This run uses the ASAP7 PDK with modified .lib files. The gates' delay, capacitance and power values were changed, so the results differ from those of the original ASAP7. The other PDK files (.lef, .gds, wire RC) are unchanged.

===== config.mk =====
export PLATFORM = asap7
export DESIGN_NAME = decode_queue_stage_flat
export DESIGN_NICKNAME = d
export VERILOG_FILES = /design/src/rtl/decode_queue_stage_if.sv /design/src/rtl/decode_queue_stage.sv /design/src/flat_wrapper.sv
export SDC_FILE = /design/constraint.sdc
export NUM_CORES = 1
export LEC_CHECK = 0
export BC_NLDM_LIB_FILES = /design/modified/asap7sc7p5t_AO_RVT_FF_nldm_211120.lib /design/modified/asap7sc7p5t_INVBUF_RVT_FF_nldm_220122.lib /design/modified/asap7sc7p5t_OA_RVT_FF_nldm_211120.lib /design/modified/asap7sc7p5t_SIMPLE_RVT_FF_nldm_211120.lib /design/modified/asap7sc7p5t_SEQ_RVT_FF_nldm_220123.lib
export BUFFER_PORTS_ARGS = -buffer_cell BUFx4_ASAP7_75t_R
export CORE_ASPECT_RATIO = 0.75
export CORE_UTILIZATION = 38
export CORNER = BC
export CTS_CLUSTER_DIAMETER = 40
export DETAILED_ROUTE_END_ITERATION = 6
export PLACE_DENSITY_LB_ADDON = 0.25
export SETUP_SLACK_MARGIN = 50.0
export SLEW_MARGIN = 20
export SYNTH_ARGS = -nofsm -noshare
export SYNTH_HDL_FRONTEND = slang
export SYNTH_SLANG_ARGS = --single-unit

===== constraint.sdc =====
# times in ps, capacitances in fF
create_clock -name clk -period 511 [get_ports clk]
set_clock_uncertainty 15 [all_clocks]
set_input_delay 127.75 -clock clk [delete_from_list [all_inputs] [get_ports clk]]
set_output_delay 127.75 -clock clk [all_outputs]
set_load 0.5 [all_outputs]

===== src/rtl/decode_queue_stage_if.sv =====
// Fetch-side request and decoded-bundle signals of the decode queue stage.
// The slave modport is the stage itself; the master modport is the surrounding pipeline.
interface decode_queue_stage_if #(
    parameter int XLEN  = 32,
    parameter int DEPTH = 4
);
    localparam int CNT_W = $clog2(DEPTH) + 1;

    logic             flush;
    logic             in_valid;
    logic             in_ready;
    logic [31:0]      in_instr;
    logic [XLEN-1:0]  in_pc4;

    logic             out_valid;
    logic             out_ready;
    logic [XLEN-1:0]  out_pc4;
    logic [5:0]       opcode;
    logic [4:0]       rs;
    logic [4:0]       rt;
    logic [4:0]       rd;
    logic [4:0]       shamt;
    logic [5:0]       funct;
    logic [XLEN-1:0]  imm_ext;
    logic [25:0]      target;
    logic             reg_write;
    logic             mem_read;
    logic             mem_write;
    logic             branch;
    logic             jump;
    logic             alu_src;
    logic             mem_to_reg;
    logic             is_float;
    logic             reg_dst;
    logic             mfc1;
    logic             mtc1;
    logic [3:0]       alu_op;
    logic [1:0]       jump_src;
    logic             illegal;
    logic [CNT_W-1:0] count;

    modport slave (
        input  flush, in_valid, in_instr, in_pc4, out_ready,
        output in_ready, out_valid, out_pc4, opcode, rs, rt, rd, shamt, funct,
               imm_ext, target, reg_write, mem_read, mem_write, branch, jump,
               alu_src, mem_to_reg, is_float, reg_dst, mfc1, mtc1, alu_op,
               jump_src, illegal, count
    );

    modport master (
        output flush, in_valid, in_instr, in_pc4, out_ready,
        input  in_ready, out_valid, out_pc4, opcode, rs, rt, rd, shamt, funct,
               imm_ext, target, reg_write, mem_read, mem_write, branch, jump,
               alu_src, mem_to_reg, is_float, reg_dst, mfc1, mtc1, alu_op,
               jump_src, illegal, count
    );
endinterface


===== src/rtl/decode_queue_stage.sv =====
// Decode stage: DEPTH-entry instruction FIFO whose head is decoded combinationally
// and captured into a registered output bundle under a valid/ready handshake.
module decode_queue_stage #(
    parameter int XLEN  = 32,
    parameter int DEPTH = 4
) (
    input logic                 clk,
    input logic                 rst,
    decode_queue_stage_if.slave bus
);
    localparam int PTR_W = $clog2(DEPTH);
    localparam int CNT_W = PTR_W + 1;

    typedef struct packed {
        logic [XLEN-1:0] pc4;
        logic [5:0]      opcode;
        logic [4:0]      rs;
        logic [4:0]      rt;
        logic [4:0]      rd;
        logic [4:0]      shamt;
        logic [5:0]      funct;
        logic [XLEN-1:0] imm_ext;
        logic [25:0]     target;
        logic            reg_write;
        logic            mem_read;
        logic            mem_write;
        logic            branch;
        logic            jump;
        logic            alu_src;
        logic            mem_to_reg;
        logic            is_float;
        logic            reg_dst;
        logic            mfc1;
        logic            mtc1;
        logic [3:0]      alu_op;
        logic [1:0]      jump_src;
        logic            illegal;
    } bundle_t;

    logic [31:0]      instr_mem [DEPTH];
    logic [XLEN-1:0]  pc4_mem   [DEPTH];
    logic [PTR_W-1:0] wr_ptr;
    logic [PTR_W-1:0] rd_ptr;
    logic [CNT_W-1:0] count_q;
    logic             out_valid_q;
    bundle_t          out_q;
    bundle_t          dec;
    logic             push;
    logic             pop;
    logic [31:0]      head_instr;
    logic [XLEN-1:0]  imm_se;
    logic [XLEN-1:0]  imm_ze;
    logic [XLEN-1:0]  imm_lui;

    // A full queue never bypasses: a slot must be freed by a pop first.
    assign bus.in_ready = (count_q < CNT_W'(DEPTH));
    assign push         = bus.in_valid & bus.in_ready;
    assign pop          = (count_q != '0) & (~out_valid_q | bus.out_ready);

    assign head_instr = instr_mem[rd_ptr];
    assign imm_se     = XLEN'($signed(head_instr[15:0]));
    assign imm_ze     = XLEN'(head_instr[15:0]);
    assign imm_lui    = XLEN'($signed({head_instr[15:0], 16'h0000}));

    always_ff @(posedge clk) begin
        if (push && !bus.flush) begin
            instr_mem[wr_ptr] <= bus.in_instr;
            pc4_mem[wr_ptr]   <= bus.in_pc4;
        end
    end

    always_comb begin
        dec         = '0;
        dec.pc4     = pc4_mem[rd_ptr];
        dec.opcode  = head_instr[31:26];
        dec.rs      = head_instr[25:21];
        dec.rt      = head_instr[20:16];
        dec.rd      = head_instr[15:11];
        dec.shamt   = head_instr[10:6];
        dec.funct   = head_instr[5:0];
        dec.target  = head_instr[25:0];
        dec.imm_ext = imm_se;
        case (head_instr[31:26])
            6'b000000: begin
                dec.reg_write = 1'b1;
                dec.reg_dst   = 1'b1;
                case (head_instr[5:0])
                    6'b100000, 6'b100001: dec.alu_op = 4'b0001;
                    6'b100010, 6'b100011: dec.alu_op = 4'b0010;
                    6'b111100:            dec.alu_op = 4'b0011;
                    6'b111101:            dec.alu_op = 4'b0100;
                    6'b011000:            dec.alu_op = 4'b0101;
                    6'b100100:            dec.alu_op = 4'b0110;
                    6'b100101:            dec.alu_op = 4'b0111;
                    6'b100111:            dec.alu_op = 4'b1000;
                    6'b100110:            dec.alu_op = 4'b1001;
                    6'b101010:            dec.alu_op = 4'b1010;
                    6'b101011:            dec.alu_op = 4'b1011;
                    6'b000000, 6'b000100: dec.alu_op = 4'b1110;
                    6'b000010, 6'b000011: dec.alu_op = 4'b1111;
                    6'b001000: begin
                        dec.jump      = 1'b1;
                        dec.jump_src  = 2'b10;
                        dec.reg_write = 1'b0;
                    end
                    default: begin
                        dec.reg_write = 1'b0;
                        dec.reg_dst   = 1'b0;
                        dec.illegal   = 1'b1;
                    end
                endcase
            end
            6'b001000, 6'b001001: begin
                dec.alu_src   = 1'b1;
                dec.reg_write = 1'b1;
                dec.alu_op    = 4'b0001;
            end
            6'b001100, 6'b001101, 6'b001110: begin
                dec.alu_src   = 1'b1;
                dec.reg_write = 1'b1;
                dec.imm_ext   = imm_ze;
                dec.alu_op    = (head_instr[27:26] == 2'b00) ? 4'b0110 :
                                (head_instr[27:26] == 2'b01) ? 4'b0111 : 4'b1001;
            end
            6'b001111: begin
                dec.alu_src   = 1'b1;
                dec.reg_write = 1'b1;
                dec.alu_op    = 4'b1100;
                dec.imm_ext   = imm_lui;
            end
            6'b100000: begin
                dec.alu_src    = 1'b1;
                dec.reg_write  = 1'b1;
                dec.mem_read   = 1'b1;
                dec.mem_to_reg = 1'b1;
                dec.alu_op     = 4'b0001;
            end
            6'b101000: begin
                dec.alu_src   = 1'b1;
                dec.mem_write = 1'b1;
                dec.alu_op    = 4'b0001;
            end
            6'b000100, 6'b000101, 6'b000110, 6'b000111, 6'b001010, 6'b001011: begin
                dec.branch = 1'b1;
            end
            6'b000010, 6'b000011: begin
                dec.jump      = 1'b1;
                dec.jump_src  = 2'b01;
                dec.reg_write = head_instr[26];
            end
            default: begin
                // Each of the eight opcodes 110xxx is one float operation, selected by opcode[2:0].
                if (head_instr[31:29] == 3'b110) begin
                    dec.is_float = 1'b1;
                    case (head_instr[28:26])
                        3'b000: begin dec.alu_op = 4'b0001; dec.reg_write = 1'b1; end
                        3'b001: begin dec.alu_op = 4'b0010; dec.reg_write = 1'b1; end
                        3'b010: begin dec.alu_op = 4'b0110; dec.reg_write = 1'b1; end
                        3'b011: dec.alu_op = 4'b0011;
                        3'b100: dec.alu_op = 4'b0100;
                        3'b101: dec.alu_op = 4'b0101;
                        3'b110: begin dec.reg_write = 1'b1; dec.mfc1 = 1'b1; end
                        3'b111: dec.mtc1 = 1'b1;
                    endcase
                end else begin
                    dec.illegal = 1'b1;
                end
            end
        endcase
    end

    // Flush drops both the queue and the output register, discarding any same-cycle push/pop.
    always_ff @(posedge clk or posedge rst) begin
        if (rst) begin
            wr_ptr      <= '0;
            rd_ptr      <= '0;
            count_q     <= '0;
            out_valid_q <= 1'b0;
            out_q       <= '0;
        end else if (bus.flush) begin
            wr_ptr      <= '0;
            rd_ptr      <= '0;
            count_q     <= '0;
            out_valid_q <= 1'b0;
            out_q       <= '0;
        end else begin
            if (push) wr_ptr <= wr_ptr + PTR_W'(1);
            if (pop)  rd_ptr <= rd_ptr + PTR_W'(1);
            count_q <= count_q + CNT_W'(push) - CNT_W'(pop);
            if (pop) begin
                out_q       <= dec;
                out_valid_q <= 1'b1;
            end else if (bus.out_ready) begin
                out_valid_q <= 1'b0;
            end
        end
    end

    assign bus.count      = count_q;
    assign bus.out_valid  = out_valid_q;
    assign bus.out_pc4    = out_q.pc4;
    assign bus.opcode     = out_q.opcode;
    assign bus.rs         = out_q.rs;
    assign bus.rt         = out_q.rt;
    assign bus.rd         = out_q.rd;
    assign bus.shamt      = out_q.shamt;
    assign bus.funct      = out_q.funct;
    assign bus.imm_ext    = out_q.imm_ext;
    assign bus.target     = out_q.target;
    assign bus.reg_write  = out_q.reg_write;
    assign bus.mem_read   = out_q.mem_read;
    assign bus.mem_write  = out_q.mem_write;
    assign bus.branch     = out_q.branch;
    assign bus.jump       = out_q.jump;
    assign bus.alu_src    = out_q.alu_src;
    assign bus.mem_to_reg = out_q.mem_to_reg;
    assign bus.is_float   = out_q.is_float;
    assign bus.reg_dst    = out_q.reg_dst;
    assign bus.mfc1       = out_q.mfc1;
    assign bus.mtc1       = out_q.mtc1;
    assign bus.alu_op     = out_q.alu_op;
    assign bus.jump_src   = out_q.jump_src;
    assign bus.illegal    = out_q.illegal;
endmodule

===== src/flat_wrapper.sv =====
// flat-port wrapper written by rule: the top's interface ports become plain ports
module decode_queue_stage_flat 
#(
    parameter int XLEN  = 32,
    parameter int DEPTH = 4
)
  (clk, rst, bus_flush, bus_in_valid, bus_in_instr, bus_in_pc4, bus_out_ready, bus_in_ready, bus_out_valid, bus_out_pc4, bus_opcode, bus_rs, bus_rt, bus_rd, bus_shamt, bus_funct, bus_imm_ext, bus_target, bus_reg_write, bus_mem_read, bus_mem_write, bus_branch, bus_jump, bus_alu_src, bus_mem_to_reg, bus_is_float, bus_reg_dst, bus_mfc1, bus_mtc1, bus_alu_op, bus_jump_src, bus_illegal, bus_count);
  decode_queue_stage_if #(.XLEN(XLEN), .DEPTH(DEPTH)) bus_i ();
  input logic clk;
  input logic rst;
  input wire logic [$bits(bus_i.flush)-1:0] bus_flush;
  input wire logic [$bits(bus_i.in_valid)-1:0] bus_in_valid;
  input wire logic [$bits(bus_i.in_instr)-1:0] bus_in_instr;
  input wire logic [$bits(bus_i.in_pc4)-1:0] bus_in_pc4;
  input wire logic [$bits(bus_i.out_ready)-1:0] bus_out_ready;
  output wire logic [$bits(bus_i.in_ready)-1:0] bus_in_ready;
  output wire logic [$bits(bus_i.out_valid)-1:0] bus_out_valid;
  output wire logic [$bits(bus_i.out_pc4)-1:0] bus_out_pc4;
  output wire logic [$bits(bus_i.opcode)-1:0] bus_opcode;
  output wire logic [$bits(bus_i.rs)-1:0] bus_rs;
  output wire logic [$bits(bus_i.rt)-1:0] bus_rt;
  output wire logic [$bits(bus_i.rd)-1:0] bus_rd;
  output wire logic [$bits(bus_i.shamt)-1:0] bus_shamt;
  output wire logic [$bits(bus_i.funct)-1:0] bus_funct;
  output wire logic [$bits(bus_i.imm_ext)-1:0] bus_imm_ext;
  output wire logic [$bits(bus_i.target)-1:0] bus_target;
  output wire logic [$bits(bus_i.reg_write)-1:0] bus_reg_write;
  output wire logic [$bits(bus_i.mem_read)-1:0] bus_mem_read;
  output wire logic [$bits(bus_i.mem_write)-1:0] bus_mem_write;
  output wire logic [$bits(bus_i.branch)-1:0] bus_branch;
  output wire logic [$bits(bus_i.jump)-1:0] bus_jump;
  output wire logic [$bits(bus_i.alu_src)-1:0] bus_alu_src;
  output wire logic [$bits(bus_i.mem_to_reg)-1:0] bus_mem_to_reg;
  output wire logic [$bits(bus_i.is_float)-1:0] bus_is_float;
  output wire logic [$bits(bus_i.reg_dst)-1:0] bus_reg_dst;
  output wire logic [$bits(bus_i.mfc1)-1:0] bus_mfc1;
  output wire logic [$bits(bus_i.mtc1)-1:0] bus_mtc1;
  output wire logic [$bits(bus_i.alu_op)-1:0] bus_alu_op;
  output wire logic [$bits(bus_i.jump_src)-1:0] bus_jump_src;
  output wire logic [$bits(bus_i.illegal)-1:0] bus_illegal;
  output wire logic [$bits(bus_i.count)-1:0] bus_count;
  assign bus_i.flush = bus_flush;
  assign bus_i.in_valid = bus_in_valid;
  assign bus_i.in_instr = bus_in_instr;
  assign bus_i.in_pc4 = bus_in_pc4;
  assign bus_i.out_ready = bus_out_ready;
  assign bus_in_ready = bus_i.in_ready;
  assign bus_out_valid = bus_i.out_valid;
  assign bus_out_pc4 = bus_i.out_pc4;
  assign bus_opcode = bus_i.opcode;
  assign bus_rs = bus_i.rs;
  assign bus_rt = bus_i.rt;
  assign bus_rd = bus_i.rd;
  assign bus_shamt = bus_i.shamt;
  assign bus_funct = bus_i.funct;
  assign bus_imm_ext = bus_i.imm_ext;
  assign bus_target = bus_i.target;
  assign bus_reg_write = bus_i.reg_write;
  assign bus_mem_read = bus_i.mem_read;
  assign bus_mem_write = bus_i.mem_write;
  assign bus_branch = bus_i.branch;
  assign bus_jump = bus_i.jump;
  assign bus_alu_src = bus_i.alu_src;
  assign bus_mem_to_reg = bus_i.mem_to_reg;
  assign bus_is_float = bus_i.is_float;
  assign bus_reg_dst = bus_i.reg_dst;
  assign bus_mfc1 = bus_i.mfc1;
  assign bus_mtc1 = bus_i.mtc1;
  assign bus_alu_op = bus_i.alu_op;
  assign bus_jump_src = bus_i.jump_src;
  assign bus_illegal = bus_i.illegal;
  assign bus_count = bus_i.count;
  decode_queue_stage #(.XLEN(XLEN), .DEPTH(DEPTH)) u_core (.clk(clk), .rst(rst), .bus(bus_i));
endmodule

===== asap7_excerpts/config.mk =====
# Excerpt of asap7/config.mk
# The design's config.mk overrides what is set with ?=.
export DONT_USE_CELLS          = *x1p*_ASAP7* *xp*_ASAP7*
export DONT_USE_CELLS          += SDF* ICG*
export IO_PLACER_H             ?= M4
export IO_PLACER_V             ?= M5
export PLACE_DENSITY ?= 0.60
export MIN_ROUTING_LAYER       ?= M2
export MIN_CLK_ROUTING_LAYER   ?= M4
export MAX_ROUTING_LAYER       ?= M7

===== asap7_excerpts/tech.lef =====
# Excerpt of asap7/lef/asap7_tech_1x_201209.lef
LAYER M2
  TYPE ROUTING ;
  DIRECTION HORIZONTAL ;
  WIDTH 0.018 ;
  PITCH 0.045 0.036 ;
END M2
LAYER M3
  TYPE ROUTING ;
  DIRECTION VERTICAL ;
  PITCH 0.036 ;
  WIDTH 0.018 ;
END M3
LAYER M4
  TYPE ROUTING ;
  DIRECTION HORIZONTAL ;
  PITCH 0.048 ;
  WIDTH 0.024 ;
END M4
LAYER M5
  TYPE ROUTING ;
  DIRECTION VERTICAL ;
  PITCH 0.048 ;
  WIDTH 0.024 ;
END M5
LAYER M6
  TYPE ROUTING ;
  DIRECTION HORIZONTAL ;
  PITCH 0.064 ;
  WIDTH 0.032 ;
END M6
LAYER M7
  TYPE ROUTING ;
  DIRECTION VERTICAL ;
  PITCH 0.064 ;
  WIDTH 0.032 ;
  TYPE ROUTING ;
  DIRECTION VERTICAL ;
END M7
# Excerpt of asap7/lef/asap7sc7p5t_28_R_1x_220121a.lef
SITE asap7sc7p5t
  CLASS CORE ;
  SIZE 0.054 BY 0.270 ;
END asap7sc7p5t

===== asap7_excerpts/setRC.tcl =====
# Excerpt of asap7/setRC.tcl
# Resistance in kohm and capacitance in fF, per um of wire. Final timing uses extracted values instead.
set_layer_rc -layer M2 -resistance 4.62311E-02 -capacitance 1.84542E-01
set_layer_rc -layer M3 -resistance 3.63251E-02 -capacitance 1.53955E-01
set_layer_rc -layer M4 -resistance 2.03083E-02 -capacitance 1.89434E-01
set_layer_rc -layer M5 -resistance 1.93005E-02 -capacitance 1.71593E-01
set_layer_rc -layer M6 -resistance 1.18619E-02 -capacitance 1.76146E-01
set_layer_rc -layer M7 -resistance 1.25311E-02 -capacitance 1.47030E-01
set_wire_rc -signal -resistance 3.23151E-02 -capacitance 1.73323E-01
set_wire_rc -clock -resistance 5.13971E-02 -capacitance 1.44549E-01

===== asap7_excerpts/modified/cells.lib =====
/* Modified .lib (not the original ASAP7 values) */
/* Excerpt of the modified library that the flow read. Cells: for some kinds of gate, the type with
   the most instances after synthesis of the first run. Some cells of the worst setup path after
   synthesis of the first run are included. Delay tables are given for some arcs of that path, cut
   to the rows and columns near its slews and loads. Further tables are examples, with their first
   few index points only. All files have the units and conditions of the first. Everything else is
   left out. */
/* /design/modified/asap7sc7p5t_AO_RVT_FF_nldm_211120.lib (modified) */
library (asap7sc7p5t_AO_RVT_FF_nldm_211120) {
  delay_model : table_lookup;
  capacitive_load_unit (1,ff);
  leakage_power_unit : "1pW";
  time_unit : "1ps";
  voltage_unit : "1V";
  input_threshold_pct_fall : 50;
  input_threshold_pct_rise : 50;
  nom_voltage : 0.77;
  output_threshold_pct_fall : 50;
  output_threshold_pct_rise : 50;
  slew_lower_threshold_pct_fall : 10;
  slew_lower_threshold_pct_rise : 10;
  slew_upper_threshold_pct_fall : 90;
  slew_upper_threshold_pct_rise : 90;
  lu_table_template (delay_template_7x7_x1) {
    variable_1 : input_net_transition;
    variable_2 : total_output_net_capacitance;
  }
  power_lut_template (power_template_7x7_x1) {
    variable_1 : input_transition_time;
    variable_2 : total_output_net_capacitance;
  }
  cell (AO21x1_ASAP7_75t_R) {
    area : 0.08748;
    leakage_power () {
      value : 122.202;
    }
    pin (Y) {
      direction : output;
      function : "(A1 * A2) + (B)";
      max_capacitance : 46.08;
      timing () {
        related_pin : "A2";
        timing_sense : positive_unate;
        timing_type : combinational;
        cell_rise (delay_template_7x7_x1) {
          index_1 ("20, 40");
          index_2 ("0.72, 1.44");
          values ( \
            "16.4216, 18.8141", \
            "19.202, 21.5808" \
          );
        }
      }
      internal_power () {
        related_pin : "B";
        when : "(!A1 * !A2)";
        rise_power (power_template_7x7_x1) {
          index_1 ("5, 10, 20");
          index_2 ("0.72, 1.44");
          values ( \
            "0.0971591, 0.10173", \
            "0.092494, 0.0962551", \
            "0.0897624, 0.0931718" \
          );
        }
      }
    }
    pin (A1) {
      direction : input;
      capacitance : 0.427806;
      rise_capacitance : 0.427806;
      fall_capacitance : 0.422002;
    }
    pin (A2) {
      direction : input;
      capacitance : 0.437579;
      rise_capacitance : 0.437579;
      fall_capacitance : 0.437461;
    }
    pin (B) {
      direction : input;
      capacitance : 0.437779;
      rise_capacitance : 0.432504;
      fall_capacitance : 0.437779;
    }
  }
}
/* /design/modified/asap7sc7p5t_INVBUF_RVT_FF_nldm_220122.lib (modified) */
library (asap7sc7p5t_INVBUF_RVT_FF_nldm_211120) {
  lu_table_template (delay_template_7x7_x1) {
    variable_1 : input_net_transition;
    variable_2 : total_output_net_capacitance;
  }
  cell (BUFx2_ASAP7_75t_R) {
    area : 0.0729;
    leakage_power () {
      value : 186.134;
    }
    pin (Y) {
      direction : output;
      function : "A";
      max_capacitance : 92.16;
      timing () {
        related_pin : "A";
        timing_sense : positive_unate;
        timing_type : combinational;
        cell_rise (delay_template_7x7_x1) {
          index_1 ("10, 20, 40, 80");
          index_2 ("2.88, 5.76, 11.52");
          values ( \
            "24.856, 30.9704, 42.5307", \
            "28.9063, 35.0052, 46.5638", \
            "34.5442, 40.6631, 52.3321", \
            "41.8712, 48.1333, 59.7158" \
          );
        }
        cell_fall (delay_template_7x7_x1) {
          index_1 ("5, 10");
          index_2 ("5.76, 11.52");
          values ( \
            "28.9373, 39.2809", \
            "31.3366, 41.6771" \
          );
        }
      }
    }
    pin (A) {
      direction : input;
      capacitance : 0.525108;
      rise_capacitance : 0.525108;
      fall_capacitance : 0.524802;
    }
  }
  cell (INVx1_ASAP7_75t_R) {
    area : 0.04374;
    leakage_power () {
      value : 63.2754;
    }
    pin (Y) {
      direction : output;
      function : "!A";
      max_capacitance : 46.08;
      timing () {
        related_pin : "A";
        timing_sense : negative_unate;
        timing_type : combinational;
        cell_rise (delay_template_7x7_x1) {
          index_1 ("20, 40");
          index_2 ("0.72, 1.44, 2.88, 5.76");
          values ( \
            "7.90457, 10.5147, 14.6276, 21.5469", \
            "10.5402, 14.0014, 19.511, 27.8538" \
          );
        }
      }
    }
    pin (A) {
      direction : input;
      capacitance : 0.526461;
      rise_capacitance : 0.526432;
      fall_capacitance : 0.526461;
    }
  }
}
/* /design/modified/asap7sc7p5t_OA_RVT_FF_nldm_211120.lib (modified) */
library (asap7sc7p5t_OA_RVT_FF_nldm_211120) {
  lu_table_template (delay_template_7x7_x1) {
    variable_1 : input_net_transition;
    variable_2 : total_output_net_capacitance;
  }
  cell (OA211x2_ASAP7_75t_R) {
    area : 0.11664;
    leakage_power () {
      value : 179.088;
    }
    pin (Y) {
      direction : output;
      function : "(A1 * B * C) + (A2 * B * C)";
      max_capacitance : 92.16;
      timing () {
        related_pin : "A1";
        timing_sense : positive_unate;
        timing_type : combinational;
        cell_rise (delay_template_7x7_x1) {
          index_1 ("5, 10");
          index_2 ("1.44, 2.88");
          values ( \
            "18.9718, 21.7986", \
            "20.3631, 23.0961" \
          );
        }
      }
    }
    pin (A1) {
      direction : input;
      capacitance : 0.454579;
      rise_capacitance : 0.450777;
      fall_capacitance : 0.454579;
    }
    pin (A2) {
      direction : input;
      capacitance : 0.479152;
      rise_capacitance : 0.478856;
      fall_capacitance : 0.479152;
    }
    pin (B) {
      direction : input;
      capacitance : 0.367094;
      rise_capacitance : 0.367094;
      fall_capacitance : 0.361444;
    }
    pin (C) {
      direction : input;
      capacitance : 0.375699;
      rise_capacitance : 0.375699;
      fall_capacitance : 0.368879;
    }
  }
}
/* /design/modified/asap7sc7p5t_SIMPLE_RVT_FF_nldm_211120.lib (modified) */
library (asap7sc7p5t_SIMPLE_RVT_FF_nldm_250407) {
  lu_table_template (delay_template_7x7) {
    variable_1 : input_net_transition;
    variable_2 : total_output_net_capacitance;
  }
  power_lut_template (power_template_7x7) {
    variable_1 : input_transition_time;
    variable_2 : total_output_net_capacitance;
  }
  cell (AND2x2_ASAP7_75t_R) {
    area : 0.08748;
    cell_leakage_power : 180.951;
    leakage_power () {
      value : 180.951;
    }
    pin (Y) {
      direction : output;
      function : "(A * B)";
      max_capacitance : 92.16;
    }
    pin (A) {
      direction : input;
      capacitance : 0.412835;
      rise_capacitance : 0.412835;
      fall_capacitance : 0.404592;
    }
    pin (B) {
      direction : input;
      capacitance : 0.421218;
      rise_capacitance : 0.420581;
      fall_capacitance : 0.421218;
    }
  }
  cell (AND5x1_ASAP7_75t_R) {
    area : 0.11664;
    pin (Y) {
      direction : output;
      function : "(A * B * C * D * E)";
      max_capacitance : 368.64;
      timing () {
        related_pin : "E";
        timing_sense : positive_unate;
        timing_type : combinational;
        cell_rise (delay_template_7x7) {
          index_1 ("20, 40");
          index_2 ("5.76, 11.52");
          values ( \
            "52.993, 71.7677", \
            "54.7626, 73.6014" \
          );
        }
      }
    }
    pin (A) {
      direction : input;
      capacitance : 0.41302;
      rise_capacitance : 0.411657;
      fall_capacitance : 0.41302;
    }
    pin (B) {
      direction : input;
      capacitance : 0.380358;
      rise_capacitance : 0.380358;
      fall_capacitance : 0.372963;
    }
    pin (C) {
      direction : input;
      capacitance : 0.379327;
      rise_capacitance : 0.379327;
      fall_capacitance : 0.371272;
    }
    pin (D) {
      direction : input;
      capacitance : 0.379092;
      rise_capacitance : 0.379092;
      fall_capacitance : 0.370595;
    }
    pin (E) {
      direction : input;
      capacitance : 0.409096;
      rise_capacitance : 0.409096;
      fall_capacitance : 0.399965;
    }
  }
  cell (FAx1_ASAP7_75t_R) {
    area : 0.20412;
    cell_leakage_power : 199.239;
    leakage_power () {
      value : 199.239;
    }
    pin (CON) {
      direction : output;
      function : "(!A * !B) + (!A * !CI) + (!B * !CI)";
      max_capacitance : 46.08;
      timing () {
        related_pin : "A";
        timing_sense : negative_unate;
        timing_type : combinational;
        cell_rise (delay_template_7x7) {
          index_1 ("5, 10, 20");
          index_2 ("0.72, 1.44, 2.88");
          values ( \
            "14.1866, 18.0043, 25.5557", \
            "15.5544, 19.3849, 26.9588", \
            "18.0566, 21.8869, 29.4799" \
          );
        }
      }
    }
    pin (SN) {
      direction : output;
      function : "(A * B * !CI) + (A * !B * CI) + (!A * B * CI) + (!A * !B * !CI)";
      max_capacitance : 46.08;
    }
    pin (A) {
      direction : input;
      capacitance : 1.47116;
      rise_capacitance : 1.47116;
      fall_capacitance : 1.46981;
    }
    pin (B) {
      direction : input;
      capacitance : 1.61423;
      rise_capacitance : 1.61187;
      fall_capacitance : 1.61423;
    }
    pin (CI) {
      direction : input;
      capacitance : 1.18893;
      rise_capacitance : 1.18731;
      fall_capacitance : 1.18893;
    }
  }
  cell (NAND2x1_ASAP7_75t_R) {
    area : 0.08748;
    cell_leakage_power : 103.692;
    leakage_power () {
      value : 103.692;
    }
    pin (Y) {
      direction : output;
      function : "(!A) + (!B)";
      max_capacitance : 46.08;
      timing () {
        related_pin : "A";
        timing_sense : negative_unate;
        timing_type : combinational;
        cell_rise (delay_template_7x7) {
          index_1 ("5, 10");
          index_2 ("0.72, 1.44, 2.88");
          values ( \
            "8.37534, 10.5378, 14.7412", \
            "10.1455, 12.3209, 16.5529" \
          );
        }
      }
    }
    pin (A) {
      direction : input;
      capacitance : 0.971082;
      rise_capacitance : 0.971082;
      fall_capacitance : 0.940779;
    }
    pin (B) {
      direction : input;
      capacitance : 0.972495;
      rise_capacitance : 0.971046;
      fall_capacitance : 0.972495;
    }
  }
  cell (NOR2x1_ASAP7_75t_R) {
    area : 0.08748;
    cell_leakage_power : 100.92;
    leakage_power () {
      value : 100.92;
    }
    pin (Y) {
      direction : output;
      function : "(!A * !B)";
      max_capacitance : 46.08;
      timing () {
        related_pin : "A";
        timing_sense : negative_unate;
        timing_type : combinational;
        cell_rise (delay_template_7x7) {
          index_1 ("5, 10, 20");
          index_2 ("0.72, 1.44, 2.88");
          values ( \
            "5.56019, 7.10824, 10.136", \
            "6.55892, 8.15638, 11.1993", \
            "7.8456, 9.75021, 13.1314" \
          );
        }
      }
      internal_power () {
        related_pin : "B";
        rise_power (power_template_7x7) {
          index_1 ("5, 10, 20");
          index_2 ("0.72, 1.44");
          values ( \
            "0.559466, 0.572395", \
            "0.545091, 0.555813", \
            "0.542551, 0.547991" \
          );
        }
      }
    }
    pin (A) {
      direction : input;
      capacitance : 0.947813;
      rise_capacitance : 0.915893;
      fall_capacitance : 0.947813;
    }
    pin (B) {
      direction : input;
      capacitance : 0.960645;
      rise_capacitance : 0.960645;
      fall_capacitance : 0.95894;
    }
  }
  cell (OR3x1_ASAP7_75t_R) {
    area : 0.08748;
    cell_leakage_power : 91.7364;
    leakage_power () {
      value : 91.7364;
    }
    pin (Y) {
      direction : output;
      function : "(A) + (B) + (C)";
      max_capacitance : 46.08;
      timing () {
        related_pin : "A";
        timing_sense : positive_unate;
        timing_type : combinational;
        cell_rise (delay_template_7x7) {
          index_1 ("5, 10, 20");
          index_2 ("0.72, 1.44");
          values ( \
            "14.0796, 17.0132", \
            "16.063, 19.0003", \
            "18.7722, 21.7518" \
          );
        }
      }
    }
    pin (A) {
      direction : input;
      capacitance : 0.542567;
      rise_capacitance : 0.542567;
      fall_capacitance : 0.541548;
    }
    pin (B) {
      direction : input;
      capacitance : 0.508945;
      rise_capacitance : 0.499212;
      fall_capacitance : 0.508945;
    }
    pin (C) {
      direction : input;
      capacitance : 0.536402;
      rise_capacitance : 0.525525;
      fall_capacitance : 0.536402;
    }
  }
  cell (TIEHIx1_ASAP7_75t_R) {
    area : 0.04374;
    cell_leakage_power : 0.977276;
    leakage_power () {
      value : 0.977276;
    }
    pin (H) {
      direction : output;
      function : "1";
    }
  }
  cell (XNOR2x2_ASAP7_75t_R) {
    area : 0.16038;
    cell_leakage_power : 166.714;
    leakage_power () {
      value : 166.714;
    }
    pin (Y) {
      direction : output;
      function : "(A * B) + (!A * !B)";
      max_capacitance : 92.16;
      timing () {
        related_pin : "A";
        timing_sense : non_unate;
        timing_type : combinational;
        cell_rise (delay_template_7x7) {
          index_1 ("5, 10");
          index_2 ("1.44, 2.88");
          values ( \
            "18.6618, 20.7024", \
            "19.7016, 21.7472" \
          );
        }
      }
    }
    pin (A) {
      direction : input;
      capacitance : 0.790035;
      rise_capacitance : 0.785356;
      fall_capacitance : 0.790035;
    }
    pin (B) {
      direction : input;
      capacitance : 0.740468;
      rise_capacitance : 0.740468;
      fall_capacitance : 0.670298;
    }
  }
}
/* /design/modified/asap7sc7p5t_SEQ_RVT_FF_nldm_220123.lib (modified) */
library (asap7sc7p5t_SEQ_RVT_FF_nldm_220123) {
  lu_table_template (delay_template_7x7) {
    variable_1 : input_net_transition;
    variable_2 : total_output_net_capacitance;
  }
  power_lut_template (passive_power_template_7x1) {
    variable_1 : input_transition_time;
  }
  cell (DFFHQNx1_ASAP7_75t_R) {
    area : 0.2916;
    leakage_power () {
      value : 330.029;
    }
    pin (QN) {
      direction : output;
      function : "IQN";
      max_capacitance : 46.08;
      timing () {
        related_pin : "CLK";
        timing_sense : non_unate;
        timing_type : rising_edge;
        cell_rise (delay_template_7x7) {
          index_1 ("5, 10");
          index_2 ("0.72, 1.44, 2.88");
          values ( \
            "50.9699, 56.0002, 64.2247", \
            "53.345, 58.3151, 66.549" \
          );
        }
      }
    }
    pin (CLK) {
      direction : input;
      capacitance : 0.422828;
      rise_capacitance : 0.419134;
      fall_capacitance : 0.422828;
      internal_power () {
        when : "(!D * !QN)";
        fall_power (passive_power_template_7x1) {
          index_1 ("5, 10");
          values ( \
            "0.985416, 0.977462" \
          );
        }
      }
    }
    pin (D) {
      direction : input;
      capacitance : 0.503293;
      rise_capacitance : 0.503293;
      fall_capacitance : 0.501597;
    }
    ff (IQN,IQNN) {
      clocked_on : "CLK";
      next_state : "!D";
    }
  }
}

(results with the modified .lib)
======== Yosys cells after proc, flatten, opt, wreduce, memory -nomap -nowiden ========
Memories as Yosys holds them, arrays and structs flattened.
Cells that the tools add are included.
word-level totals
  bits in registers ....................... 148
  RAM bits ................................ 256
  bits of input ports ..................... 69
  output and inout bits ................... 145
  word-level logic and storage cells ...... 148
  memories kept ........................... 2
memories
  name              words  bits a word  rd ports  clocked after memory_dff  wr ports  line                      RTL
  u_core.instr_mem  4      32           1         0                         1         decode_queue_stage.sv:40  logic [31:0] instr_mem [DEPTH];
  u_core.pc4_mem    4      32           1         0                         1         decode_queue_stage.sv:41  logic [XLEN-1:0] pc4_mem [DEPTH];
cells by class
  add/subtract/negate cells ............... 4
  magnitude comparators ................... 1
  equality and inequality tests ........... 42
  muxes and demuxes ....................... 41
  bitwise logic cells ..................... 4
  reduce and logical (&&, ||, !) cells .... 27
operators with widths
  operator                                             count
  2-to-1 mux 140 bit                                   2
  equality test 6 bit, second input constant           14
  one-hot mux 32 bit (2 select lines)                  1
  equality test 6 x 4 -> 1 bit, second input constant  9
  one-hot mux 4 bit (13 select lines)                  1
  OR reduction 17 bit                                  2
  equality test 6 x 3 -> 1 bit, second input constant  5
  equality test 6 x 2 -> 1 bit, second input constant  4
  2-to-1 mux 1 bit                                     21
  one-hot mux 4 bit (5 select lines)                   1
  one-hot mux 3 bit (6 select lines)                   1
  OR reduction 18 bit                                  1
  OR reduction 16 bit                                  1
  OR reduction 8 bit                                   2
  equality test 3 bit, second input constant           5
  OR reduction 7 bit                                   2
  logical NOT 6 bit                                    2
  2-to-1 mux 2 bit                                     6
  OR reduction 2 bit                                   5
  2-to-1 mux 4 bit                                     2
  OR reduction 4 bit                                   2
  equality test 3 x 2 -> 1 bit, second input constant  2
  equality test 6 x 5 -> 1 bit, second input constant  1
  2-to-1 mux 6 bit                                     1
  21 further kinds                                     26

======== Logic depth before layout (Yosys ltp) ========
Gate-level depths: netlist of the first run.
An unclocked memory read counts as a cell.
  depth after elaboration ................. 8
  depth in mapped cells ................... 11
  depth with buffers taken out ............ 7

======== Worst setup path after synthesis of the first run ========
OpenSTA, ideal clock, no wires.
  path kind ............................... input-to-reg
  start point ............................. input bus_flush
  end point ............................... memory u_core.instr_mem[0][0]
  setup time .............................. 22.8 ps
  arrival time ............................ 336.8 ps
  data required time ...................... 473.2 ps
  slack ................................... 136.3 ps
  cell stages on the path ................. 7
  buffers on the path ..................... 4
  cells stage by stage .................... BUFx2 -> INVx1 -> BUFx2 -> AND5x1 -> BUFx2 -> BUFx2 -> AO21x1
between the ends
  word-level cells in the longest chain between the ends .. 4
ends and longest elaborated chain
  element                                 line                      RTL
  start: declaration                      flat_wrapper.sv:11        input wire logic [$bits(bus_i.flush)-1:0] bus_flush;
  logical NOT 1 bit                       decode_queue_stage.sv:66  if (push && !bus.flush) begin
  logical AND 1 bit                       decode_queue_stage.sv:66
  2-to-1 mux 1 bit                        decode_queue_stage.sv:66
  2-to-1 mux 1 bit (implied by the code)  decode_queue_stage.sv:67  instr_mem[wr_ptr] <= bus.in_instr;
  end: declaration                        decode_queue_stage.sv:40
Every way passes these cells.

======== Worst setup path in the final report of the first run ========
  start point ............................. register u_core.rd_ptr[1]
  end point ............................... register u_core.out_q, in the netlist u_core.bus.imm_ext[16]
between the ends
  word-level cells in the longest chain between the ends .. 6
  elaborated cells on any way between the ends .. 9
ends and longest elaborated chain
  element                                  line                       RTL
  start: declaration                       decode_queue_stage.sv:43   logic [PTR_W-1:0] rd_ptr;
  start signal: assignment                 decode_queue_stage.sv:188  if (pop) rd_ptr <= rd_ptr + PTR_W'(1);
  memory (4 x 32 bit) (*)                  --
  equality test 6 x 4 -> 1 bit             decode_queue_stage.sv:83   case (head_instr[31:26])
  OR reduction 3 bit                       --
  one-hot mux 32 bit (2 select lines) (*)  decode_queue_stage.sv:83
  2-to-1 mux 140 bit (*)                   decode_queue_stage.sv:190  if (pop) begin
  2-to-1 mux 140 bit (*)                   decode_queue_stage.sv:180  end else if (bus.flush) begin
  end signal: assignment                   decode_queue_stage.sv:179  out_q <= '0;
  end signal: assignment                   decode_queue_stage.sv:185  out_q <= '0;
  end signal: assignment                   decode_queue_stage.sv:191  out_q <= dec;
  end: declaration                         decode_queue_stage.sv:46   bundle_t out_q;
Mark *: on every way between the ends. The rest lies on a longest branch, timed or not. The select of a mux whose other input is x is not followed.
A chain may end at the register's enable or synchronous reset.

======== Use of the excerpt's cells after synthesis of the first run ========
instances and area
  cell type                      count  area of all instances (µm²)
  AO21x1                         298    26.069
  NOR2x1                         277    24.232
  DFFHQNx1                       256    74.650
  BUFx2                          233    16.986
  INVx1                          227    9.929
  OA211x2                        170    19.829
  NAND2x1                        127    11.110
  OR3x1                          61     5.336
  AND2x2                         36     3.149
  AND5x1                         6      0.700
  XNOR2x2                        4      0.642
  FAx1                           1      0.204
  TIEHIx1                        1      0.044
  types not in the excerpt (27)  283    64.954
  all cells                      1,980  257.833

======== Slew, load and delay along the worst setup path after synthesis of the first run ========
OpenSTA, ideal clock, no wires.
start of the path
  path kind ............................... input-to-reg
  input arrival ........................... 127.8 ps
arc by arc
  cell type  pins     edge in and out  slew at the input (ps)  fanout  load (fF)  arc delay (ps)  output arrival (ps)
  BUFx2      A to Y   fall to fall     0.0                     10      7.74       30.1            157.8
  INVx1      A to Y   fall to rise     32.8                    3       1.91       14.4            172.2
  BUFx2      A to Y   rise to rise     17.7                    10      4.68       31.8            204.0
  AND5x1     E to Y   rise to rise     25.4                    2       1.05       38.1            242.1
  BUFx2      A to Y   rise to rise     17.7                    10      8.74       40.1            282.1
  BUFx2      A to Y   rise to rise     42.9                    10      4.38       38.3            320.4
  AO21x1     A2 to Y  rise to rise     25.1                    1       0.50       16.4            336.8
end of the path
  arrival time ............................ 336.8 ps
  data required time ...................... 473.2 ps
  slack ................................... 136.3 ps

(results with the modified .lib)
==> impl_metrics.csv, run 1 <==
group,metric,value,unit
synth,synth_area_leaders,"DFFHQNx1 29%, DFFASRHQNx1 18%, AO21x1 10%",
clock_tree,clk_latency,107,ps
clock_tree,cts_hold_buf,0,
timing,fin_crit,434,ps
timing,max_slew_margin,35.2,%
worst_setup_path,crit_type,"register to register",
floorplanning,coreArea,673,µm²
clock_tree,ctsResizeCount,0,
clock_tree,cts-root-buf,"BUFx8",
flow_run,max-cap-violations,0,
grt,grt_max_degree,92,
synth,netlist_area,258,µm²
detailed_routing,postRouteAntennaNets,0,
min_path,hold_path_depth,2,
clock_tree,ctsHtreeMaxLevel,1,
pwr,power.density,21300,nW/µm²
synth,synth_compound_area_share,22.8,%
floorplanning,initial_core_util,38.3,%
synth,async_reset_ff_share,32.1,%
timing,rsz0062_at_grt,"no",
detailed_routing,drtIter0Drc,468,
floorplanning,die_area,788,µm²
place,gp_congestion,0.558,
synth,syn_inst,1980,
clock_tree,cts_made_buffers,21,
floorplanning,die_h,24.6,µm
worst_setup_path,path_max_fanout,67,
timing,maxSlewViolCount,0,
pwr,ir_worst_vdd,6.07,mV
clock_tree,cts_tree,"done",
timing,fmax,2300,MHz
synth,ys.flop_type,"DFFHQNx1",
worst_setup_path,worstSetupEndpointType,"register",
floorplanning,die_x,32.1,µm
clock_tree,cts_sinks,377,
synth,synthAdderAreaFrac,0.130,%
synth,yosysMostFrequentCell,"AO21x1",
outcome,outcome,"completed",
detailed_routing,drt_wl_total,5510,µm
worst_setup_path,critPathRequiredTime,581,ps
detailed_routing,drt_pass1_iterations,4,
grt,grt_pass1_wl,8420,µm
grt,grt-ovfl-total,0,
layout,fin_cells,2352,
timing,period_share,84.9,%
place,dp_cells,2315,
detailed_routing,via_count,17100,
synth,synth_comb_area_leader,"compound AO/OA/AOI/OAI gates",
layout,syn_to_final_growth,11.1,%
floorplanning,ios,214,
worst_setup_path,worst_r2r_path_depth,7,
grt,grt_usage,8.19,%
worst_setup_path,arrival,504,ps
timing,hold_viol,0,
pwr,power_leakage,309,nW
synth,synth_warnings,1,
grt,grt_pass1_vias,15100,
detailed_routing,post_drt_wl_per_cell,2.34,µm
synth,syn_avg_cell_area,0.130,µm²
clock_tree,postCtsSetupRepairBufs,0,
synth,synth_xor_area_share,0.249,%
place,port_buffers,213,
synth,synth_top_area_share,29.0,%
clock_tree,cts_buffer_depth,3,
floorplanning,rows,83,
min_path,hold_path.class,"primary input to register",
synth,netlist-cell-type-count,40,
worst_setup_path,critPathLaunchType,"register",
detailed_routing,drc_errors,0,
layout,drive_gt1_share,26.3,%
layout,n_antenna_cell,0,
timing,setup_tns,0,ps
synth,synth_seq_area_share,46.7,%
layout,fillCellCount,3308,
synth,ys_ff_latch,377,
layout,fin_nets,2200,
synth,synth_simple_gate_area_share,19.2,%
detailed_routing,vias_per_cell,7.26,
place,hpwl,3720,µm
timing,worstMarginPinSlew,207,ps
layout,top_regs,"u_core.instr_mem x128, u_core.pc4_mem x128",
synth,synth_common_cells,"298 x AO21x1, 277 x NOR2x1, 256 x DFFHQNx1, 233 x BUFx2, 227 x INVx1",
timing,setup_viol,0,
clock_tree,clk_pin_slew,21,ps
synth,yosysTopAreaCell,"DFFHQNx1",
[layout by cell type, fill, tap and decap left out, types with 5 or more instances in the layout]
| master | synthesis | final |
|---|---|---|
| AO21x1 | 298 | 298 |
| NOR2x1 | 277 | 277 |
| DFFHQNx1 | 256 | 256 |
| INVx1 | 227 | 226 |
| BUFx4 | 0 | 213 |
| OA211x2 | 170 | 170 |
| NAND2x1 | 127 | 127 |
| DFFASRHQNx1 | 121 | 121 |
| TIEHIx1 | 1 | 121 |
| OR3x1 | 61 | 61 |
| AND2x2 | 36 | 36 |
| OR2x2 | 27 | 27 |
| OA21x2 | 27 | 27 |
| AO32x1 | 19 | 19 |
| BUFx6f | 3 | 19 |
| BUFx16f | 0 | 18 |
| OAI21x1 | 17 | 17 |
| BUFx3 | 2 | 17 |
| OAI22x1 | 13 | 13 |
| AND3x1 | 11 | 11 |
| OR4x1 | 6 | 6 |
| AND4x1 | 6 | 6 |
| BUFx8 | 0 | 6 |
| AO211x2 | 5 | 5 |
| AOI211x1 | 5 | 5 |
[per-stage QoR]
| stage | power (mW) | instance area (µm²) | setup slack, ps | hold slack (ps) | util [%] |
|---|---|---|---|---|---|
| after floorplan | 5.06 | 263 | 136 | 35.7 | - |
| after global placement | 5.42 | 278 | 83.7 | 37.7 | 41.3 |
| after detailed placement | 5.43 | 278 | 83.0 | 38.0 | 41.3 |
| after CTS | 6.11 | 286 | 75.0 | 18.9 | 42.6 |
| after global routing | 6.31 | 286 | 67.0 | 20.6 | 42.6 |
| final | 6.09 | 286 | 77.0 | 25.0 | 42.6 |
[worst max-delay path, cell delays in order, from the launching register on]
cell and delay (ps):
DFFASRHQNx1 69, BUFx6f 52, OA211x2 53, OR4x1 44, OR3x1 37, OR4x1 95, OAI21x1 21, OA21x2 18
[cell type report]
cell class	instances	area, µm²	share of cell area (%)
Clock buffer	31	7.77	2.71
Sequential cell	377	121	42.1
Timing Repair Buffer	247	25.7	8.97
Tap cell	208	6.07	2.12
Inverter	228	10.0	3.49
Tie cell	121	5.29	1.85
Clock inverter	6	1.08	0.377
Multi-Input combinational cell	1134	110	38.4
[per-layer routing]
metal / vias up / global-route usage (%) / wire (µm)
M2: 9442 / 21.8 / 2480
M4: 195 / 1.76 / 403
M1: 6600 / - / -
M5: 2 / 2.15 / 230
M6: 0 / 0 / 0
M7: - / 0 / 0
M3: 841 / 14.6 / 2390
[cell families after synthesis]
family          Yosys count
xor+xnor                  4
compound gates          567
simple gates            561
buf+inv                 468
flops                   377
fa+ha+maj                 2
other cells               1
[path summary, 6_finish.rpt]
| kind | endpoint | slack (ps) | startpoint |
|---|---|---|---|
| max | u_core.bus.imm_ext[16] | 77 | u_core.rd_ptr[1] |
| min | u_core.instr_mem[0][6] | 25 | bus_in_instr[6] |
| max reg2reg | u_core.bus.imm_ext[16] | 77 | u_core.rd_ptr[1] |
| min reg2reg | u_core.bus.imm_ext[6] | 38 | u_core.bus.imm_ext[6] |
| max in group asynchronous | u_core.bus.target[25] | 330 | rst |
| min in group asynchronous | u_core.bus.out_valid | 31 | rst |
[power by group]
| part | internal, mW | leakage [nW] | total (mW) | switching, mW |
|---|---|---|---|---|
| logic | 1.39 | 179 | 2.53 | 1.13 |
| clock network | 0.359 | 17.4 | 0.711 | 0.351 |
| registers | 2.57 | 112 | 2.85 | 0.288 |
Power figures use the tool's default switching activity.
==> run 2, diff against run 1 <==
- ABC_AREA: default -> 1
- clock period: 511 -> 350 ps (I/O delays scaled with it)
(results with the modified .lib)
==> impl_metrics.csv, run 2 <==
group,metric,value,unit
floorplanning,coreArea,658,µm²
worst_setup_path,cp-startpoint,"u_core.bus.count[2]",
grt,use_m4,2.02,%
synth,netlist_area,252,µm²
timing,hold_viol,1,
layout,fillCellCount,3192,
timing,max_slew_margin,53.5,%
detailed_routing,drt_pass1_iterations,4,
floorplanning,initial_core_util,38.4,%
worst_setup_path,rr_startpoint,"u_core.bus.count[2]",
timing,worstMarginPinSlew,149,ps
detailed_routing,vias_per_cell,7.25,
clock_tree,cts_buffer_depth,3,
synth,syn_avg_cell_area,0.136,µm²
worst_setup_path,crit_type,"register to output pin",
synth,yosysMostFrequentCell,"AO21x1",
grt,grt_max_degree,54,
worst_setup_path,max_stage_delay,80,ps
floorplanning,rows,82,
place,dp_cells,2260,
clock_tree,cts_sinks,377,
worst_setup_path,path_delay_family,"flip-flops",
synth,async_reset_ff_share,32.1,%
place,hpwl,3860,µm
grt,gr-usage-m3,17.1,%
layout,n_antenna_cell,0,
layout,final_common_cell,"AO21x1",
worst_setup_path,rrSetupSlack,30,ps
grt,grt-ovfl-total,0,
synth,synth_top_area_share,29.6,%
worst_setup_path,r2r_end,"u_core.instr_mem[3][8]",
grt,use_m2,23.9,%
min_path,hold_path.class,"primary input to async pin",
worst_setup_path,setup.worst_path.end,"bus_in_ready",
worst_setup_path,critPathLaunchType,"register",
detailed_routing,drt_wl_total,6650,µm
clock_tree,clk_pin_slew,25,ps
synth,syn_inst,1858,
clock_tree,cts-root-buf,"BUFx8",
pwr,power.total,9.75,mW
detailed_routing,via_count,18500,
place,gp_congestion,0.560,
synth,ys.flop_type,"DFFHQNx1",
layout,seq_area,121,µm²
synth,yosysTopAreaCell,"DFFHQNx1",
clock_tree,cts_tree,"done",
layout,top_regs,"u_core.instr_mem x128, u_core.pc4_mem x128",
timing,rsz0062_at_grt,"yes",
floorplanning,die_x,31.8,µm
synth,synth_area_leaders,"DFFHQNx1 30%, DFFASRHQNx1 18%, AO21x1 13%",
layout,design_area,324,µm²
synth,synth_seq_area_share,47.8,%
worst_setup_path,crit_chain,"BUFx4f",
worst_setup_path,cp_num_buf_inv,1,
grt,grt_usage,9.09,%
layout,fin_nets,2408,
floorplanning,ios,214,
pwr,ir_worst_vdd,7.33,mV
timing,fin_crit,323,ps
layout,fin_cells,2559,
floorplanning,die_area,772,µm²
timing,setup_viol,0,
floorplanning,die_h,24.3,µm
detailed_routing,drtIter0Drc,381,
synth,ys_ff_latch,377,
clock_tree,ctsHtreeMaxLevel,1,
place,port_buffers,213,
clock_tree,clk_latency,109,ps
timing,whs,-1.40,ps
worst_setup_path,worst_r2r_path_depth,8,
synth,netlist-cell-type-count,34,
timing,fmax,3100,MHz
worst_setup_path,worstSetupEndpointType,"output pin",
worst_setup_path,critPathRequiredTime,248,ps
pwr,power_leakage,416,nW
synth,synth_warnings,1,
synth,synth_common_cells,"379 x AO21x1, 256 x DFFHQNx1, 221 x NOR2x1, 159 x NAND2x1, 158 x INVx1",
outcome,outcome,"complete, but fails checks",
flow_run,max-cap-violations,0,
timing,setup_tns,0,ps
detailed_routing,postRouteAntennaNets,0,
worst_setup_path,crit_cells,1,
place,place_area,276,µm²
detailed_routing,post_drt_wl_per_cell,2.60,µm
grt,grt_pass1_vias,15900,
layout,multiInputGateArea,112,µm²
timing,period_share,92.3,%
detailed_routing,drc_errors,0,
grt,grt_pass1_wl,9030,µm
outcome,violations,"negative hold slack",
timing,maxSlewViolCount,0,
clock_tree,cts_made_buffers,21,
pwr,power.density,30000,nW/µm²
layout,syn_to_final_growth,28.6,%
layout,drive_gt1_share,34.8,%
worst_setup_path,arrival,221,ps
worst_setup_path,critical_path.slowest_cell,"DFFASRHQNx1",
worst_setup_path,path_max_fanout,3,
grt,busiest_layer,"M2",
layout,final_cell_mix,"379 x AO21x1, 256 x DFFHQNx1, 202 x NOR2x1, 152 x NAND2x1, 129 x OA21x2",
[run 2: cell count changes after synthesis, sizes merged, moves of 27 or more]
cell | previous run | this run
AO21 | 298 | 395
AOI21 | 3 | 78
BUF | 240 | 184
INV | 228 | 168
NAND2 | 127 | 163
NOR2 | 277 | 229
OA21 | 27 | 129
OA211 | 170 | 0
OR2 | 27 | 0
OR3 | 61 | 0
[run 2: repair_timing]
item                                   4_1_cts  5_1_grt
gates resized for setup                    263      235
endpoints found under the hold margin      294        3
setup endpoints to repair                  252      383
pin swaps                                   13       48
hold buffers                                68        3
cloned                                      12       49
setup buffers                               68       61
[run 2: area by class of cell]
class	count	area share, %
sequential	377	37.1
tap	206	1.85
clock buffer	28	2.43
tie	121	1.63
clock inverter	10	0.413
inverter	168	2.61
timing repair inverter	4	0.0809
timing repair buffer	513	19.4
multi-input combinational	1132	34.4
[run 2: cell families (layout without fill, tap and decap cells)]
kind of cell               after synthesis  after routing  share of synthesized area, %
other                                    1            121                        0.0173
DFF                                    377            377                          47.8
AOI/OAI and AO/OA                      687            687                          26.9
and+or+nand+nor                        440            444                          16.2
buffers and inverters                  352            723                          9.03
adders and majority gates                1              1                        0.0809
[run 2: through the flow]
step           setup WS (ps)  utilization (%)
6_report                26.9             49.3
5_1_grt                 15.0             49.3
4_1_cts                 20.5             46.2
3_5_place_dp            16.6             41.9
3_3_place_gp            20.4             41.9
2_1_floorplan           48.3                -
[run 2: per-layer routing]
layer,vias up,wire [µm]
M1,6867,-
M2,10400,2820
M3,1102,3050
M4,152,616
M5,0,164
M6,0,0
M7,-,0
[run 2: how the worst min path moves through the flow]
stage                      startpoint                endpoint  cells past startpoint
2_1_floorplan    u_core.bus.alu_op[1]    u_core.bus.alu_op[1]                      1
3_3_place_gp     u_core.bus.alu_op[2]    u_core.bus.alu_op[2]                      1
3_5_place_dp   u_core.bus.imm_ext[26]  u_core.bus.imm_ext[26]                      1
4_1_cts                 bus_in_pc4[6]    u_core.pc4_mem[2][6]                      3
5_1_grt                bus_in_pc4[19]   u_core.pc4_mem[0][19]                      3
6_report                          rst   u_core.bus.out_pc4[0]                      3
[run 2: report_power, final]
part / internal, mW / switching, mW
combinational: 2.34 / 2.05
clock: 0.546 / 0.524
sequential: 3.88 / 0.408
total: 6.76 / 2.98
==> run 3, diff against run 2 <==
- CAP_MARGIN: default -> 5
- HOLD_SLACK_MARGIN: default -> 5.0
(results with the modified .lib)
==> impl_metrics.csv, run 3 (synthesis results as in run 2) <==
group,metric,value,unit
outcome,outcome,"completed",
layout,fin_nets,2465,
floorplanning,die_area,772,µm²
floorplanning,coreArea,658,µm²
clock_tree,clk_latency,108,ps
clock_tree,cts-root-buf,"BUFx8",
layout,design_area,329,µm²
worst_setup_path,critPathLaunchType,"register",
worst_setup_path,cp-startpoint,"u_core.bus.count[2]",
timing,fin_crit,322,ps
clock_tree,clk_pin_slew,22,ps
floorplanning,die_h,24.3,µm
grt,grt_pass1_wl,9100,µm
worst_setup_path,worst_r2r_path_depth,8,
detailed_routing,postRouteAntennaNets,0,
layout,final_common_cell,"AO21x1",
pwr,power.density,29700,nW/µm²
detailed_routing,drt_pass1_iterations,3,
pwr,ir_worst_vdd,7.57,mV
detailed_routing,drc_errors,0,
clock_tree,cts_buffer_depth,3,
grt,grt-ovfl-total,0,
floorplanning,rows,82,
layout,final_cell_mix,"379 x AO21x1, 256 x DFFHQNx1, 203 x NOR2x1, 152 x NAND2x1, 133 x BUFx2",
grt,grt_max_degree,54,
clock_tree,ctsHtreeMaxLevel,1,
detailed_routing,drtIter0Drc,340,
detailed_routing,wl_m4,593,µm
timing,hold_viol,0,
min_path,hold_path.class,"primary input to register",
timing,max_slew_margin,53.6,%
worst_setup_path,rr_startpoint,"u_core.bus.count[2]",
worst_setup_path,worstSetupEndpointType,"register",
detailed_routing,via_count,18700,
min_path,hp-start,"bus_in_instr[28]",
detailed_routing,wl_m3,3000,µm
timing,worstMarginPinSlew,149,ps
timing,period_share,92.1,%
floorplanning,initial_core_util,38.4,%
flow_run,max-cap-violations,0,
grt,grt_usage,9.13,%
floorplanning,die_x,31.8,µm
clock_tree,cts_sinks,377,
detailed_routing,wl_m2,2840,µm
place,gp_congestion,0.560,
timing,setup_viol,0,
layout,syn_to_final_growth,30.3,%
detailed_routing,post_drt_wl_per_cell,2.52,µm
grt,grt_pass1_vias,16200,
detailed_routing,drt_wl_total,6590,µm
pwr,power_leakage,422,nW
worst_setup_path,rrSetupSlack,28,ps
timing,fmax,3100,MHz
worst_setup_path,crit_type,"register to register",
detailed_routing,vias_per_cell,7.15,
clock_tree,cts_tree,"done",
worst_setup_path,arrival,399,ps
place,place_area,276,µm²
clock_tree,cts_made_buffers,21,
floorplanning,ios,214,
place,hpwl,3860,µm
worst_setup_path,path_max_fanout,5,
layout,top_regs,"u_core.instr_mem x128, u_core.pc4_mem x128",
layout,n_antenna_cell,0,
timing,maxSlewViolCount,0,
worst_setup_path,r2r_end,"u_core.instr_mem[3][8]",
place,port_buffers,213,
worst_setup_path,critPathRequiredTime,427,ps
timing,rsz0062_at_grt,"yes",
timing,setup_tns,0,ps
worst_setup_path,setup.worst_path.end,"u_core.instr_mem[3][8]",
layout,drive_gt1_share,36.3,%
run 3: cell count changes in the layout (fill, tap and decap cells not counted), sizes merged:
| cell | previous run | this run |
|---|---|---|
| BUF | 541 | 598 |
run 3: final cells by class:
class / instances / area [µm²]
Inverter: 168 / 8.47
Fill cell: 3219 / 329
Sequential cell: 377 / 121
Clock inverter: 10 / 1.34
Multi-Input combinational cell: 1132 / 112
Tap cell: 206 / 6.01
Clock buffer: 28 / 7.89
Timing Repair inverter: 4 / 0.262
Tie cell: 121 / 5.29
Timing Repair Buffer: 570 / 67.2
run 3: power breakdown:
| part | switching, mW | internal (mW) | leakage, nW |
|---|---|---|---|
| Sequential | 0.409 | 3.88 | 110 |
| Combinational | 2.05 | 2.34 | 294 |
| Clock | 0.524 | 0.546 | 18.2 |
| Total | 2.99 | 6.77 | 422 |
run 3: worst min-delay path by stage:
stage                              end  slack [ps]  depth (start not counted)
2_1_floorplan     u_core.bus.alu_op[1]          35                          1
3_3_place_gp      u_core.bus.alu_op[2]          38                          1
3_5_place_dp    u_core.bus.imm_ext[26]          38                          1
4_1_cts          u_core.pc4_mem[3][21]           5                          3
5_1_grt        u_core.instr_mem[1][12]           6                          3
6_report       u_core.instr_mem[3][28]           9                          3
run 3: per-stage QoR:
stage	hold WS (ps)	setup slack (ps)	power (mW)	std cells	utilization (%)
6_report	9.48	27.6	9.75	2616	50.0
3_5_place_dp	38.1	16.6	7.83	2260	41.9
4_1_cts	5.00	20.5	9.26	2504	46.8
5_1_grt	5.72	15.6	10.1	2616	50.0
3_3_place_gp	37.7	20.4	7.79	2260	41.9
2_1_floorplan	35.1	48.3	7.15	1978	-
run 3: repair_timing:
action,4_1_cts,5_1_grt
resized for setup,263,230
setup endpoints to repair,252,380
hold endpoints to repair,295,13
pin swaps,13,47
setup buffers,68,60
hold buffers,126,6
gates cloned,12,46
run 3: critical path: stages (launching register included):
cell and delay [ps]:
DFFASRHQNx1 79, INVx2 10, BUFx3 23, OR5x2 62, BUFx3 33, BUFx6f 24, BUFx12f 27, NAND2x1 10
OA21x2 17
run 3: routing by layer:
metal  vias up  GRT usage (%)  share of wire [%]
M1        6980              -                  -
M2       10500           24.0                 43
M3        1089           17.2                 45
M4         151           2.02                9.0
M5           0           1.46                2.4
M6           0              0                  0
M7           -              0                  0
